File: src/rtl/store_retire_buffer.sv
// store_retire_buffer: in-order retired-store FIFO draining to Dmem with store-to-load forwarding
`ifndef XLEN
`define XLEN 32
`endif
module store_retire_buffer #(
  parameter int SB_DEPTH = 8,
  parameter bit SB_FULL_PRIO = 1'b1
) (
  input  logic              clock,
  input  logic              reset,
  input  logic [1:0]        store2Dmem_command,
  input  logic [1:0]        store2Dmem_size,
  input  logic [`XLEN-1:0]  store2Dmem_addr,
  input  logic [`XLEN-1:0]  store2Dmem_data,
  output logic              sb_full,
  output logic              sb_empty,
  input  logic              load_req,
  input  logic [`XLEN-1:0]  load_addr,
  input  logic [1:0]        load_size,
  output logic              load_grant,
  output logic              fwd_hit,
  output logic [`XLEN-1:0]  fwd_data,
  output logic              fwd_stall,
  output logic [1:0]        proc2mem_command,
  output logic [`XLEN-1:0]  proc2mem_addr,
  output logic [63:0]       proc2mem_data,
  output logic [1:0]        proc2mem_size,
  input  logic [3:0]        mem2proc_response
);
  localparam logic [1:0] BUS_NONE = 2'd0, BUS_LOAD = 2'd1, BUS_STORE = 2'd2;
  localparam logic [1:0] MEM_BYTE = 2'd0, MEM_HALF = 2'd1;
  localparam int PW = $clog2(SB_DEPTH);
  localparam int CW = PW + 1;
  typedef enum logic {SB_IDLE, SB_DRAIN} state_t;
  function automatic logic [3:0] byte_mask(input logic [1:0] size, input logic [1:0] off);
    return size == MEM_BYTE ? 4'b0001 << off : size == MEM_HALF ? 4'b0011 << off : 4'b1111;
  endfunction
  state_t state;
  logic [PW-1:0] head, tail;
  logic [CW-1:0] count, count_next;
  logic [`XLEN-1:0] ent_addr [SB_DEPTH];
  logic [`XLEN-1:0] ent_data [SB_DEPTH];
  logic [1:0] ent_size [SB_DEPTH];
  logic enq, pop, store_sel;
  logic [3:0] load_mask;
  logic [SB_DEPTH-1:0] ovl, cov;
  logic [`XLEN-1:0] shd [SB_DEPTH];
  assign enq = store2Dmem_command == BUS_STORE && !sb_full;
  assign store_sel = state == SB_DRAIN && (!load_req || (SB_FULL_PRIO && sb_full));
  assign load_grant = load_req && !store_sel;
  assign pop = store_sel && |mem2proc_response;
  assign count_next = count + CW'(enq) - CW'(pop);
  always_ff @(posedge clock) begin
    if (reset) begin
      state <= SB_IDLE;
      head <= '0;
      tail <= '0;
      count <= '0;
      sb_full <= 1'b0;
      sb_empty <= 1'b1;
    end else begin
      if (enq) begin
        ent_addr[tail] <= store2Dmem_addr;
        ent_size[tail] <= store2Dmem_size;
        ent_data[tail] <= store2Dmem_data;
        tail <= tail + PW'(1);
      end
      if (pop) head <= head + PW'(1);
      count <= count_next;
      sb_full <= count_next == CW'(SB_DEPTH);
      sb_empty <= count_next == '0;
      state <= count_next == '0 ? SB_IDLE : SB_DRAIN;
    end
  end
  assert property (@(posedge clock) disable iff (reset) !(store2Dmem_command == BUS_STORE && sb_full));
  always_comb begin
    proc2mem_command = store_sel ? BUS_STORE : load_grant ? BUS_LOAD : BUS_NONE;
    proc2mem_addr = store_sel ? ent_addr[head] : load_grant ? load_addr : '0;
    proc2mem_size = store_sel ? ent_size[head] : load_grant ? load_size : '0;
    proc2mem_data = store_sel ? 64'(ent_data[head]) : '0;
  end
  assign load_mask = byte_mask(load_size, load_addr[1:0]);
  // i is age order: 0 is the head (oldest), higher i is younger
  for (genvar i = 0; i < SB_DEPTH; i++) begin : g_fwd
    logic [PW-1:0] idx;
    logic [3:0] m;
    assign idx = head + PW'(i);
    assign m = byte_mask(ent_size[idx], ent_addr[idx][1:0]) & load_mask;
    assign ovl[i] = CW'(i) < count && ent_addr[idx][`XLEN-1:2] == load_addr[`XLEN-1:2] && |m;
    assign cov[i] = m == load_mask;
    assign shd[i] = ent_data[idx] >> {load_addr[1:0] - ent_addr[idx][1:0], 3'b000};
  end
  always_comb begin
    fwd_hit = 1'b0;
    fwd_stall = 1'b0;
    fwd_data = '0;
    for (int k = 0; k < SB_DEPTH; k++)
      if (ovl[k]) begin
        fwd_hit = cov[k];
        fwd_stall = !cov[k];
        fwd_data = cov[k] ? shd[k] : '0;
      end
  end
endmodule

File: config.mk
export PLATFORM = asap7
export DESIGN_NAME = store_retire_buffer
export DESIGN_NICKNAME = d
export VERILOG_FILES = /design/src/rtl/store_retire_buffer.sv
export SDC_FILE = /design/constraint.sdc
export NUM_CORES = 2
export LEC_CHECK = 0
export BUFFER_PORTS_ARGS = -buffer_cell BUFx2_ASAP7_75t_R
export CAP_MARGIN = 20
export CORE_AREA = 1 1 54.8 55
export CORNER = WC
export DETAILED_ROUTE_END_ITERATION = 12
export DIE_AREA = 0 0 55.8 56
export GPL_TIMING_DRIVEN = 0
export PLACE_DENSITY = 0.46
export SLEW_MARGIN = 0
export SYNTH_ARGS = -nofsm -noshare
export SYNTH_HDL_FRONTEND = slang
export SYNTH_SLANG_ARGS = --single-unit
export TNS_END_PERCENT = 30
File: constraint.sdc
# times in ps, capacitances in fF
create_clock -name clock -period 3510 [get_ports clock]
set_input_delay 702 -clock clock [delete_from_list [all_inputs] [get_ports clock]]
set_output_delay 702 -clock clock [all_outputs]
set_load 0.5 [all_outputs]
==> flow_summary_export.csv <==
group,metric,value,unit
timing,rsz0062_at_grt,"no",
power,max-vdd-ir-drop,0.491,mV
timing,finalSetupTns,0,ps
clocking,cts.sinks,544,
timing,slew_viol_final,0,
grt,grt_max_degree,24,
synth,synth_top_area_frac,0.184,
clocking,cts_resized,0,
floorplanning,fp.dieH,56,um
floorplanning,die_w,55.8,um
clocking,clk_pin_slew,22,ps
routing,drc,0,
grt,grt_pass1_vias,72271,
routing,ant_nets,0,
routing,vias,96724,
synth,synth_compound_gate_area_share,0.412,
timing,hold_viol,0,
clocking,postCtsHoldBufs,0,
finish,fin_area,912,um2
synth,yosysTopAreaCell,"DFFHQNx1",
floorplanning,core,2890,um2
grt,grt_pass1_wl,67700,um
worst_setup_path,start_kind,"primary input",
routing,first_iter_violations,3253,
worst_hold_path,hold_start,"tail[0]",
placement,dp_cells,8864,
synth,synth.distinct_cells,46,
synth,syn_avg_cell_area,0.107,um2
worst_setup_path,startpoint,"load_addr[28]",
routing,via_per_inst,10.8,
finish,nets,8410,
clocking,cts.htree.levels,1,
finish,drive_gt1_frac,0.389,
timing,relSlewSlack,0.296,
placement,place_congestion,0.850,
routing,routed_wl,55000,um
clocking,cts_buffer_depth,3,
synth,synth-simple-area-share,0.287,
power,seqPwrFrac,0.191,
floorplanning,rows,199,
placement,port_buffers,193,
worst_setup_path,cp.required,2808,ps
timing,finClkSkew,31.0,ps
placement,dpl.hpwl,46500,um
synth,synth_fa_ha_area_frac,0.000237,
synth,synth_warnings,1,
worst_setup_path,critPathMaxFanout,10,
worst_setup_path,end_kind,"output pin",
synth,synth_comb_area_leader,"compound AO/OA/AOI/OAI gates",
run_status,outcome,"finished clean",
grt,grt_usage,0.198,
power,p_int,0.625,mW
worst_hold_path,min-delay-path-class,"reg -> reg",
routing,avgRoutedWirePerCell,6.17,um
synth,synthArstFlopShare,0,
worst_setup_path,ff2ff_setup_slack,2448,ps
synth,synthTopCellsByArea,"DFFHQNx1 18%, AO21x1 13%, OA211x2 11%, NAND2x1 8.4%, NOR2x1 7.0%",
worst_setup_path,crit_arrival,1691,ps
timing,timing.final.crit_share,0.682,
timing,max_freq,418,MHz
clocking,post-cts-setup-buffers,0,
synth,syn_area,862,um2
clocking,numCtsBuffers,31,
worst_setup_path,r2r_start,"head[0]",
power,switching_power,0.606,mW
power,power_density,1360,nW/um2
floorplanning,start_util,0.299,
timing,period_needed,2393,ps
power,p_leak,12100,nW
clocking,cts_root_buffer,"BUFx16f",
worst_setup_path,worstSetupPathType,"in -> out",
finish,antenna_cells,0,
synth,synthFlopType,"DFFHQNx1",
finish,fin_cells,8923,
floorplanning,die_area,3120,um2
power,p_comb_frac,0.701,
power,swShare,0.487,
timing,finalSetupViolCount,0,
worst_hold_path,min_to,"tail[0]",
synth,ys_ff_latch,544,
finish,area_growth,5.83,%
placement,place_area,895,um2
grt,gr-total-overflow,0,
worst_hold_path,whs_path_depth,2,
synth,yosysSeqAreaShare,0.184,
synth,synthXorXnorAreaFrac,0.0251,
synth,syn_inst,8041,
routing,dr.pass1.iters,6,
flow_run,cap_violations,0,
timing,max_slew.worst_pin.slew,225,ps
worst_setup_path,r2r_cells,13,
clocking,cts_tree,"built",
floorplanning,io_pins,246,
power,power_frac_clock,0.108,
clocking,clk_latency,152,ps
[cell families (layout without fill, tap and decap cells)]
logic type | after synthesis | in the layout
other cells | 1 | 32
xor+xnor | 135 | 135
simple gates | 2785 | 2785
flops | 544 | 544
buf+inv | 1262 | 1514
fa+ha+maj | 1 | 1
compound gates | 3313 | 3313
[Yosys cell counts, drive strengths merged, types with 2 or more instances]
cell / count
OA22: 11
OA211: 795
NOR2: 692
OAI22: 20
OR3: 352
AO221: 83
NAND2: 827
OAI21: 94
XOR2: 10
AO21: 1250
AND5: 7
INV: 498
NAND3: 17
BUF: 764
AO32: 78
AOI211: 41
OA21: 585
AND4: 18
AO222: 46
AO22: 71
OA222: 2
AO211: 9
OA33: 6
OA221: 5
OR5: 23
NOR3: 11
AO33: 20
AOI22: 33
XNOR2: 125
AOI21: 157
DFFHQN: 544
OR2: 155
OR4: 56
AOI221: 5
AND3: 177
AND2: 450
[worst max-delay path, cell delays in order]
cell	delay, ps
BUFx2	61
INVx1	114
OA211x2	105
OR4x1	59
OR5x1	86
AOI211x1	50
AOI211x1	108
AND2x4	68
BUFx6f	35
AO222x2	70
AO222x2	62
OA211x2	60
OR4x1	61
BUFx2	31
[final cells by class]
type / count / area [um2]
inverters: 498 / 21.8
flip-flops and latches: 544 / 159
fillers: 14522 / 1970
plain buffers: 764 / 56.8
well taps: 599 / 17.5
multi-input cells: 6234 / 625
clock buffers: 48 / 15.8
tie cells: 32 / 1.40
repair buffers: 195 / 14.3
clock inverters: 9 / 1.34
[routing by layer]
metal  global-route usage  up-vias  wire length [um]  share of wire
M7                      0        -                 0              0
M5                 0.0461      486              2380          0.043
M2                  0.421    51843             18100           0.33
M4                  0.186     2476             12600           0.23
M3                  0.328    12897             21400           0.39
M1                      -    29020                 -              -
M6                0.00936        2               617          0.011
[sequential cells by signal, indices dropped and copies added (netlist names), named ones only]
name	count
count	4
ent_addr	256
ent_data	256
ent_size	16
head	3
sb_empty	1
sb_full	1
state	1
tail	3
[how the worst max path moves through the flow]
stage | to | slack [ps]
after global placement | fwd_data[4] | 1150
after CTS | fwd_data[4] | 1148
final | fwd_data[4] | 1117
after floorplan | fwd_data[4] | 1366
after detailed placement | fwd_data[4] | 1149
after global routing | fwd_data[4] | 1121
[layout by cell type, fill, tap and decap left out, drive strengths merged, types with 10 or more instances in the layout]
master,instances
NOR3,11
INV,505
NAND2,827
OR5,23
DFFHQN,544
OR2,155
XOR2,10
AOI22,33
OA211,795
AO21,1250
BUF,1007
TIELO,32
AOI211,41
OA22,11
AND2,450
AOI21,157
OAI22,20
AND4,18
NOR2,692
AO33,20
AO22,71
XNOR2,125
OR4,56
AO222,46
OR3,352
OAI21,94
AO32,78
OA21,585
AND3,177
NAND3,17
AO221,83
[through the flow]
step / utilization / setup WS [ps] / power, mW / hold slack (ps)
6_report: 0.316 / 1117 / 1.24 / 103
5_1_grt: 0.316 / 1121 / 1.24 / 109
2_1_floorplan: - / 1366 / 0.830 / 98.8
3_3_place_gp: 0.310 / 1150 / 1.06 / 102
4_1_cts: 0.316 / 1148 / 1.20 / 103
3_5_place_dp: 0.310 / 1149 / 1.06 / 103
[power groups by stage]
stage	Combinational (mW)	Sequential, mW	Clock [mW]
2_1_floorplan	0.611	0.219	0
3_5_place_dp	0.826	0.238	0
3_3_place_gp	0.824	0.238	0
6_report	0.871	0.238	0.134
5_1_grt	0.863	0.236	0.139
4_1_cts	0.827	0.233	0.135
Power figures use the tool's default switching activity.
